$ cat src/rtl/sm_pkg.sv
// Shared types and width helpers for the sequential stable-matching engine.
package sm_pkg;

    typedef enum logic [1:0] {
        StIdle = 2'd0,
        StRun  = 2'd1,
        StDone = 2'd2
    } sm_state_e;

    // ceil(log2(x)) with a floor of one bit so single-member lists still get an index.
    function automatic int unsigned sm_log2(input int unsigned x);
        int unsigned w;
        w = 1;
        while ((64'd1 << w) < 64'(x)) w++;
        return w;
    endfunction

    // Width of a counter that must hold 0..max_val inclusive.
    function automatic int unsigned sm_cnt_w(input int unsigned max_val);
        return sm_log2(max_val + 1);
    endfunction

endpackage

$ cat src/rtl/stable_matching_seq_if.sv
// Start/done handshake, preference inputs and match results of the matching engine.
interface stable_matching_seq_if
    import sm_pkg::*;
#(
    parameter int unsigned S        = 10,
    parameter int unsigned R        = 10,
    parameter int unsigned Ks       = 10,
    parameter int unsigned Kr       = 10,
    parameter int unsigned MAX_ITER = S * Ks
);
    localparam int unsigned LogS  = sm_log2(S);
    localparam int unsigned LogR  = sm_log2(R);
    localparam int unsigned IterW = sm_cnt_w(MAX_ITER);

    logic                     start;
    logic [S*Ks*LogR-1:0]     s_pref;
    logic [R*Kr*LogS-1:0]     r_pref;
    logic                     busy;
    logic                     done;
    logic                     timeout;
    logic [R*LogS-1:0]        match_list;
    logic [R-1:0]             r_matched;
    logic [IterW-1:0]         iter_count;

    modport master (
        output start, s_pref, r_pref,
        input  busy, done, timeout, match_list, r_matched, iter_count
    );

    modport slave (
        input  start, s_pref, r_pref,
        output busy, done, timeout, match_list, r_matched, iter_count
    );

endinterface

$ cat src/rtl/sm_rank_lookup.sv
// Finds where a candidate proposer sits in one receiver's preference row.
module sm_rank_lookup
    import sm_pkg::*;
#(
    parameter int unsigned S  = 10,
    parameter int unsigned Kr = 10
) (
    input  logic [Kr*sm_log2(S)-1:0] row_i,
    input  logic [sm_log2(S)-1:0]    cand_i,
    output logic                     found_o,
    output logic [sm_log2(Kr)-1:0]   rank_o
);
    localparam int unsigned LogS  = sm_log2(S);
    localparam int unsigned LogKr = sm_log2(Kr);

    // Scan from the back so the most preferred (lowest) matching slot wins.
    always_comb begin
        found_o = 1'b0;
        rank_o  = '0;
        for (int j = int'(Kr) - 1; j >= 0; j--) begin
            if (32'(row_i[LogS*j +: LogS]) < S && row_i[LogS*j +: LogS] == cand_i) begin
                found_o = 1'b1;
                rank_o  = LogKr'(j);
            end
        end
    end

endmodule

$ cat src/rtl/stable_matching_seq.sv
// Gale-Shapley engine evaluating one proposal per clock from latched preference lists.
module stable_matching_seq
    import sm_pkg::*;
#(
    parameter int unsigned S        = 10,
    parameter int unsigned R        = 10,
    parameter int unsigned Ks       = 10,
    parameter int unsigned Kr       = 10,
    parameter int unsigned MAX_ITER = S * Ks
) (
    input logic                 clk,
    input logic                 rst,
    stable_matching_seq_if.slave bus
);
    localparam int unsigned LogS  = sm_log2(S);
    localparam int unsigned LogR  = sm_log2(R);
    localparam int unsigned LogKr = sm_log2(Kr);
    localparam int unsigned PcW   = sm_cnt_w(Ks);
    localparam int unsigned IterW = sm_cnt_w(MAX_ITER);

    sm_state_e              state_q, state_d;
    logic                   busy_q, busy_d, done_q, done_d, timeout_q, timeout_d;
    logic [S*Ks*LogR-1:0]   s_pref_q, s_pref_d;
    logic [R*Kr*LogS-1:0]   r_pref_q, r_pref_d;
    logic [S-1:0][PcW-1:0]  pc_q, pc_d;
    logic [S-1:0]           s_matched_q, s_matched_d;
    logic [R-1:0]           r_matched_q, r_matched_d;
    logic [R-1:0][LogS-1:0] match_q, match_d;
    logic [IterW-1:0]       iter_q, iter_d;

    logic                   any_elig, target_ok, r_taken, accept;
    logic [LogS-1:0]        prop, incumbent;
    logic [LogR-1:0]        target, r_sel;
    logic [Kr*LogS-1:0]     r_row;
    logic                   new_found, inc_found;
    logic [LogKr-1:0]       new_rank, inc_rank;
    int unsigned            entry;

    always_comb begin
        any_elig = 1'b0;
        prop     = '0;
        for (int s = int'(S) - 1; s >= 0; s--) begin
            if (pc_q[s] != '0 && !s_matched_q[s]) begin
                any_elig = 1'b1;
                prop     = LogS'(s);
            end
        end
        // pc counts remaining entries, so Ks - pc is the next list position.
        entry     = (pc_q[prop] == '0) ? 0 : Ks - 32'(pc_q[prop]);
        target    = s_pref_q[LogR*(Ks*32'(prop) + entry) +: LogR];
        target_ok = 32'(target) < R;
        r_sel     = target_ok ? target : '0;
        r_row     = r_pref_q[LogS*Kr*32'(r_sel) +: LogS*Kr];
        incumbent = match_q[r_sel];
        r_taken   = r_matched_q[r_sel];
    end

    sm_rank_lookup #(.S(S), .Kr(Kr)) u_rank_new (
        .row_i   (r_row),
        .cand_i  (prop),
        .found_o (new_found),
        .rank_o  (new_rank)
    );

    sm_rank_lookup #(.S(S), .Kr(Kr)) u_rank_inc (
        .row_i   (r_row),
        .cand_i  (incumbent),
        .found_o (inc_found),
        .rank_o  (inc_rank)
    );

    assign accept = target_ok && new_found && (!r_taken || !inc_found || new_rank < inc_rank);

    always_comb begin
        state_d     = state_q;
        busy_d      = busy_q;
        done_d      = done_q;
        timeout_d   = timeout_q;
        s_pref_d    = s_pref_q;
        r_pref_d    = r_pref_q;
        pc_d        = pc_q;
        s_matched_d = s_matched_q;
        r_matched_d = r_matched_q;
        match_d     = match_q;
        iter_d      = iter_q;
        unique case (state_q)
            StIdle, StDone: begin
                if (bus.start) begin
                    state_d     = StRun;
                    busy_d      = 1'b1;
                    done_d      = 1'b0;
                    timeout_d   = 1'b0;
                    s_pref_d    = bus.s_pref;
                    r_pref_d    = bus.r_pref;
                    pc_d        = {S{PcW'(Ks)}};
                    s_matched_d = '0;
                    r_matched_d = '0;
                    match_d     = '0;
                    iter_d      = '0;
                end
            end
            StRun: begin
                if (!any_elig || iter_q == IterW'(MAX_ITER)) begin
                    state_d   = StDone;
                    busy_d    = 1'b0;
                    done_d    = 1'b1;
                    timeout_d = any_elig;
                end else begin
                    pc_d[prop] = pc_q[prop] - PcW'(1);
                    iter_d     = iter_q + IterW'(1);
                    if (accept) begin
                        // A displaced incumbent keeps its pc and resumes from its next entry.
                        if (r_taken) s_matched_d[incumbent] = 1'b0;
                        match_d[r_sel]     = prop;
                        r_matched_d[r_sel] = 1'b1;
                        s_matched_d[prop]  = 1'b1;
                    end
                end
            end
            default: state_d = StIdle;
        endcase
    end

    always_ff @(posedge clk or posedge rst) begin
        if (rst) begin
            state_q     <= StIdle;
            busy_q      <= 1'b0;
            done_q      <= 1'b0;
            timeout_q   <= 1'b0;
            s_pref_q    <= '0;
            r_pref_q    <= '0;
            pc_q        <= '0;
            s_matched_q <= '0;
            r_matched_q <= '0;
            match_q     <= '0;
            iter_q      <= '0;
        end else begin
            state_q     <= state_d;
            busy_q      <= busy_d;
            done_q      <= done_d;
            timeout_q   <= timeout_d;
            s_pref_q    <= s_pref_d;
            r_pref_q    <= r_pref_d;
            pc_q        <= pc_d;
            s_matched_q <= s_matched_d;
            r_matched_q <= r_matched_d;
            match_q     <= match_d;
            iter_q      <= iter_d;
        end
    end

    assign bus.busy       = busy_q;
    assign bus.done       = done_q;
    assign bus.timeout    = timeout_q;
    assign bus.match_list = match_q;
    assign bus.r_matched  = r_matched_q;
    assign bus.iter_count = iter_q;

endmodule

$ cat src/flat_wrapper.sv
// flat-port wrapper written by rule: the top's interface ports become plain ports
module stable_matching_seq_flat import sm_pkg::*;
#(
    parameter int unsigned S        = 10,
    parameter int unsigned R        = 10,
    parameter int unsigned Ks       = 10,
    parameter int unsigned Kr       = 10,
    parameter int unsigned MAX_ITER = S * Ks
)
  (clk, rst, bus_start, bus_s_pref, bus_r_pref, bus_busy, bus_done, bus_timeout, bus_match_list, bus_r_matched, bus_iter_count);
  stable_matching_seq_if #(.S(S), .R(R), .Ks(Ks), .Kr(Kr), .MAX_ITER(MAX_ITER)) bus_i ();
  input logic clk;
  input logic rst;
  input wire logic [$bits(bus_i.start)-1:0] bus_start;
  input wire logic [$bits(bus_i.s_pref)-1:0] bus_s_pref;
  input wire logic [$bits(bus_i.r_pref)-1:0] bus_r_pref;
  output wire logic [$bits(bus_i.busy)-1:0] bus_busy;
  output wire logic [$bits(bus_i.done)-1:0] bus_done;
  output wire logic [$bits(bus_i.timeout)-1:0] bus_timeout;
  output wire logic [$bits(bus_i.match_list)-1:0] bus_match_list;
  output wire logic [$bits(bus_i.r_matched)-1:0] bus_r_matched;
  output wire logic [$bits(bus_i.iter_count)-1:0] bus_iter_count;
  assign bus_i.start = bus_start;
  assign bus_i.s_pref = bus_s_pref;
  assign bus_i.r_pref = bus_r_pref;
  assign bus_busy = bus_i.busy;
  assign bus_done = bus_i.done;
  assign bus_timeout = bus_i.timeout;
  assign bus_match_list = bus_i.match_list;
  assign bus_r_matched = bus_i.r_matched;
  assign bus_iter_count = bus_i.iter_count;
  stable_matching_seq #(.S(S), .R(R), .Ks(Ks), .Kr(Kr), .MAX_ITER(MAX_ITER)) u_core (.clk(clk), .rst(rst), .bus(bus_i));
endmodule
$ cat config.mk
export PLATFORM = ihp-sg13g2
export DESIGN_NAME = stable_matching_seq_flat
export DESIGN_NICKNAME = d
export VERILOG_FILES = /design/src/rtl/sm_pkg.sv /design/src/rtl/stable_matching_seq_if.sv /design/src/rtl/sm_rank_lookup.sv /design/src/rtl/stable_matching_seq.sv /design/src/flat_wrapper.sv
export SDC_FILE = /design/constraint.sdc
export NUM_CORES = 2
export LEC_CHECK = 0
export BUFFER_PORTS_ARGS = -buffer_cell sg13g2_buf_2
export CAP_MARGIN = 20
export CORE_MARGIN = 20
export CORE_UTILIZATION = 45
export CTS_CLUSTER_DIAMETER = 100
export DETAILED_ROUTE_END_ITERATION = 16
export GPL_ROUTABILITY_DRIVEN = 0
export GPL_TIMING_DRIVEN = 0
export PLACE_DENSITY = 0.67
export SYNTH_ARGS = -nofsm -noshare
export SYNTH_HDL_FRONTEND = slang
export SYNTH_SLANG_ARGS = --single-unit
$ cat constraint.sdc
create_clock -name clk -period 24 [get_ports clk]
set_input_delay 4.8 -clock clk [delete_from_list [all_inputs] [get_ports clk]]
set_output_delay 4.8 -clock clk [all_outputs]
set_load 0.05 [all_outputs]
* After elaboration in Yosys (flattened, before gate mapping)
Cells that the tools add are included.
** Word-level totals
- Latch bits :: 0
- Input bits :: 803
- Memory bits (read-only) :: 0
- Register bits after elaboration :: 912
- Memories :: 0
- Word-level logic and storage cells :: 268
- Bits in writable memories :: 0
** Operators by class
- $add $sub $neg :: 4
- Multiply operators :: 2
- Shift-type cells :: 2
- Reductions and logical operators :: 70
- Muxes and demuxes :: 112
- Equality and inequality tests :: 27
- Div/mod/pow operators :: 0
- Bitwise operators :: 4
- Order comparisons :: 18
** Operators with widths (number)
- 400-bit by 11-bit indexed part select with 40-bit output :: 1
- 400-bit by 33-bit indexed part select with 4-bit output :: 1
- 40-bit two-way mux :: 5
- 40-bit case mux with 2 select lines :: 2
- 4-bit two-way mux :: 35
- 10-bit two-way mux :: 9
- 40-bit bitwise mux :: 2
- 4-bit equality test :: 20
- 4-bit less-than comparator (second input constant) :: 11
- 10-bit case mux with 2 select lines :: 2
- 4-bit nonzero test :: 10
- 1-bit two-way mux :: 39
- 1-bit logical AND :: 35
- 4-bit binary-select mux with 4-bit select :: 2
- 4-bit demux with 4-bit select :: 2
- 8-bit by 30-bit adder with 30-bit output :: 1
- 30-bit two-way mux :: 1
- 10-bit bitwise OR :: 2
- 4-bit by 5-bit less-than comparator with 1-bit output (second input constant) :: 3
- 3-bit by 4-bit multiplier with 7-bit output (first input constant) :: 2
- 7-bit two-way mux :: 2
- 7-bit case mux with 2 select lines :: 1
- 1-bit zero test :: 13
- 1-bit demux with 4-bit select :: 3
- 24 further kinds :: 35

* Depth between registers and ports, before layout
- Word-level depth :: 45
- Mapped depth :: 48

* Modules after synthesis
Synthesis repeated with hierarchy kept, for this count alone.
** Second synthesis, totals
- Cells, all modules :: 4212
- Area, all modules :: 86972.2 um^2
** Modules (own cells, without submodules)
- stable_matching_seq :: sequential area each 44677.8 um^2, area each 84196.6 um^2, instances 1, cells an instance 3980
- sm_rank_lookup :: sequential area each 0.0 um^2, area each 1387.8 um^2, instances 2, cells an instance 116

* Least setup slack after synthesis
Ideal clock, no wire load.
- Path kind :: input-to-reg
- Start point :: input bus_start
- End point :: register u_core.s_matched_q[0]
- Data arrival time :: 5850 ps
- Path slack :: 18031 ps
- Stages on the path :: 12
- Setup time :: 119 ps
- Path buffers :: 5
- Cell sequence :: nand2b_1 -> buf_2 -> and2_1 -> buf_1 -> nor2_1 -> nand4_1 -> a21o_2 -> buf_8 -> and2_2 -> buf_16 -> buf_16 -> a21o_1
** Between the ends
- Word-level cells in the longest chain between the ends :: 2
** RTL lines
- start: declaration :: line flat_wrapper.sv:14 : input wire logic [$bits(bus_i.start)-1:0] bus_start;
- 2-bit != test (no line)
- 4-bit AND reduction (no line)
- end signal: assignment :: line stable_matching_seq.sv:145 : s_matched_q <= s_matched_d;
- end: declaration :: line stable_matching_seq.sv:26 : logic [S-1:0] s_matched_q, s_matched_d;
No other way between the ends.
A chain may end at the register's enable or synchronous reset.

* Worst setup path in the final report
- Start point :: register u_core.s_matched_q[0]
- End point :: register u_core.match_q, in the netlist u_core.bus.match_list[6]
** Between the ends
- Word-level cells in the longest chain between the ends :: 31
** RTL lines
- 1-bit zero test * :: line stable_matching_seq.sv:43 : if (pc_q[s] != '0 && !s_matched_q[s]) begin
- 1-bit logical AND * :: line stable_matching_seq.sv:43
- parallel branches: the longest is 29 deep, another holds 8-bit by 30-bit adder with 30-bit output
- end signal: assignment :: line stable_matching_seq.sv:147 : match_q <= match_d;
- end: declaration :: line stable_matching_seq.sv:28 : logic [R-1:0][LogS-1:0] match_q, match_d;
Mark *: on every way between the ends. The select of a mux whose other input is x is not followed.

==> key figures <==
Clock tree
  • Clk slew on worst S/H paths: 0.03 ns
  • CTS tree: built
  • Cts bufs inserted: 165
  • Post-CTS setup buffers: 0
  • # H-tree levels: 5
  • Hold Buf Count CTS: 0
  • Maximum clock path buffer count: 4
  • PostCTS Resize Cnt: 0
  • CTS Root Cell: buf_16
  • Clock latency on the worst-skew pair: 0.42 ns
  • Sinks on Clock Net: 912

Synthesis
  • Mapped Area: 0.08634 mm^2
  • Post-synthesis net count: 4895
  • Mux contribution to synthesized area: 23.69%
  • Synthesized area per cell: 21.10 um^2
  • Ys flop type: dfrbpq_1
  • XOR/XNOR Fraction of Synth Area: 1.059%
  • Yosys cell types: 37
  • Flops & latches, synth: 912
  • Sequential element share of the synthesized area: 51.75%
  • Yosys warns: 1
  • Cells after Synth: 4092
  • Post-synthesis simple-gate area fraction: 9.878%
  • Largest family of logic cells by synthesized area: multiplexers
  • Compound-Gate Fraction of Synth Area: 7.819%

Worst hold path
  • Hold/Removal Path Class: reg2reg
  • Hold endpoint: u_core.s_pref_q[140]
  • WHS Path Cells: 2
  • HP Start: u_core.s_pref_q[140]

Critical path
  • Reg-to-Reg Start: u_core.s_matched_q[0]
  • CP peak stage delay: 0.43 ns
  • Crit path kind: reg2reg
  • Worst EP required: 24.28 ns
  • Setup crit end kind: flip-flop
  • Startpoint types: flip-flop
  • Reg2Reg Depth: 55
  • CP max stage cell: buf_1
  • FF-to-FF setup slack: 14.11 ns
  • Most used cell along the critical path: buf_1
  • Worst path bufs/invs: 29
  • Delay-heaviest family, CP: buffers and inverters
  • Critical path peak fanout: 8
  • Crit path arrival time: 10.18 ns
  • Crit path launch: u_core.s_matched_q[0]
  • Reg-to-Reg End: u_core.bus.match_list[6]

Cells and area
  • Nets: 6347
  • Seq. cell area: 0.04468 mm^2
  • Proportion of layout cells with a drive suffix above 1: 22.74%
  • Fill cells: 9828
  • Multi-input logic area: 0.03665 mm^2
  • Area growth, synth to finish: 22.02%

Die
  • DIE AREA: 0.2285 mm^2
  • Die extent in y: 478.0 um
  • Initial Utilization: 45.37%
  • Row Count: 115
  • IO Pins: 863
  • TAP cells: 0
  • Core Region: 0.1903 mm^2
  • Die Span X: 478.0 um

STA
  • Tmin final: 9.895 ns
  • Fin. max-slew vios: 0
  • # setup viols final: 0
  • Tcrit/Tclk final: 41.23%
  • Fmax: 101.1 MHz
  • Endpoints failing hold: 0
  • Clk_skew: 0.01460 ns
  • Max-fanout violation count: 1
  • RSZ-0062 raised after global routing: false
  • Worst hold slack: 0.2993 ns
  • Slew @ Worst Pin: 0.6925 ns
  • Rel. slew slack: 72.38%

Status
  • Run status: finished, violations left
  • Failing checks: fanout limit

Routing
  • Initial DRC count: 3369
  • Final wirelength: 298200 um
  • DRC: 0
  • WL Metal2: 126400 um
  • Number of vias per cell: 7.353
  • Metal4 wire length: 21020 um
  • Drt first pass iters: 7
  • WL/cell: 53.63 um
  • Wire length on Metal3: 148600 um
  • Antenna Nets Post-Route: 0
  • Total number of vias: 40890

GRT
  • Vias in the first global route: 41540
  • First-pass GRT wire length: 397500 um
  • Largest net degree at the start of global routing: 17
  • Initial antenna violation count: 4
  • GRT Overall Usage: 16.27%
  • Grt total ovfl: 0

Placed design
  • HPWL after DPL: 244000 um
  • Port bufs: 862

Job
  • Max-Cap Viols: 0
-- cell usage after synthesis (9+ instances only) --
cell type | instances | share of area, %
mux2_1 | 978 | 21
nand3_1 | 103 | 1.1
or3_1 | 15 | 0.22
and2_1 | 104 | 1.1
nand4_1 | 64 | 0.81
nor3_1 | 31 | 0.33
a221oi_1 | 76 | 1.3
and4_1 | 37 | 0.62
a22oi_1 | 133 | 1.7
inv_1 | 79 | 0.50
buf_1 | 225 | 1.9
or2_1 | 34 | 0.36
buf_2 | 91 | 0.96
o21ai_1 | 268 | 2.8
buf_16 | 9 | 0.47
nor4_1 | 22 | 0.28
a21oi_1 | 92 | 0.97
nand2b_1 | 20 | 0.21
buf_8 | 29 | 0.79
mux4_1 | 71 | 3.1
and3_1 | 25 | 0.37
nor2_1 | 108 | 0.91
dfrbpq_1 | 912 | 52
xnor2_1 | 58 | 0.98
buf_4 | 71 | 1.2
nand3b_1 | 37 | 0.54
or4_1 | 22 | 0.37
nand2_1 | 277 | 2.3
a21o_1 | 67 | 0.99
-- state kept, by name, indices dropped and copies added, names as in the netlist, 2 cells and up --
register,count
u_core.state_q,2
u_core.pc_q,40
u_core.bus.match_list,40
u_core.bus.iter_count,7
u_core.r_pref_q,400
u_core.s_matched_q,10
u_core.bus.r_matched,10
u_core.s_pref_q,400
-- worst register-to-register path, delay by kind of cell (launching register included) --
family / cells / stage delay, ns
AOI/OAI and AO/OA: 15 / 2.16
buffers and inverters: 29 / 5.64
and+or+nand+nor: 9 / 1.36
DFF: 1 / 0.16
muxes: 1 / 0.31
xor gates and xnor gates: 1 / 0.17
-- layout by cell type (no fill, tap or decap), types with 64 or more instances in the layout --
master	Yosys	routed
a22oi_1	133	133
a221oi_1	76	76
a21o_1	67	67
mux4_1	71	71
dfrbpq_1	912	912
mux2_1	978	978
inv_1	79	81
nand4_1	64	64
buf_2	91	953
o21ai_1	268	268
buf_4	71	71
nand2_1	277	277
nand3_1	103	103
nor2_1	108	108
buf_1	225	648
a21oi_1	92	92
and2_1	104	104
buf_16	9	187
-- metrics by stage --
stage	util, %	cells	TNS [ns]	setup WS [ns]	cell area (um^2)
3_3_place_gp	49.48	4954	-2090.06	-2.961	94160
5_1_grt	55.36	5560	0	13.61	105300
4_1_cts	55.35	5559	0	14.24	105300
3_5_place_dp	51.09	5377	0	14.36	97230
6_report	55.36	5561	0	14.11	105300
2_1_floorplan	-	4092	0	3.719	86340
-- cells by family (layout without fill, tap and decap cells) --
kind of cell / Yosys count / in the layout
DFF: 912 / 912
xor gates and xnor gates: 63 / 63
buffers and inverters: 504 / 1971
muxes: 1049 / 1049
and+or+nand+nor: 922 / 922
other: 0 / 2
AOI/OAI and AO/OA: 642 / 642
-- worst max-delay path by stage --
stage | cells after the start | endpoint | slack, ns
after floorplan | 1 | u_core.bus.busy | 3.72
after global placement | 2 | u_core.r_pref_q[331] | -2.96
after detailed placement | 55 | u_core.s_matched_q[7] | 14.36
after CTS | 55 | u_core.s_matched_q[4] | 14.24
after global routing | 55 | u_core.bus.match_list[6] | 13.61
final | 55 | u_core.bus.match_list[6] | 14.11
-- cell type report --
class | count | share of cell area, %
flip-flops and latches | 912 | 42.41
repair buffers | 1285 | 10.34
multi-input cells | 2676 | 34.79
clock inverters | 4 | 0.03100
inverters | 79 | 0.4082
clock buffers | 178 | 7.664
diodes | 2 | 0.01033
plain buffers | 425 | 4.349
-- routing by layer --
| layer | share of wire [%] | GRT usage (%) | vias up |
|---|---|---|---|
| Metal1 | - | - | 18520 |
| Metal2 | 42 | 34.13 | 20100 |
| Metal3 | 50 | 29.34 | 2156 |
| Metal4 | 7.0 | 1.753 | 120 |
| Metal5 | 0.72 | 0.2965 | - |
Power is not shown: default switching activity piles up to over one toggle a cycle in this logic, so the estimate is an artifact.
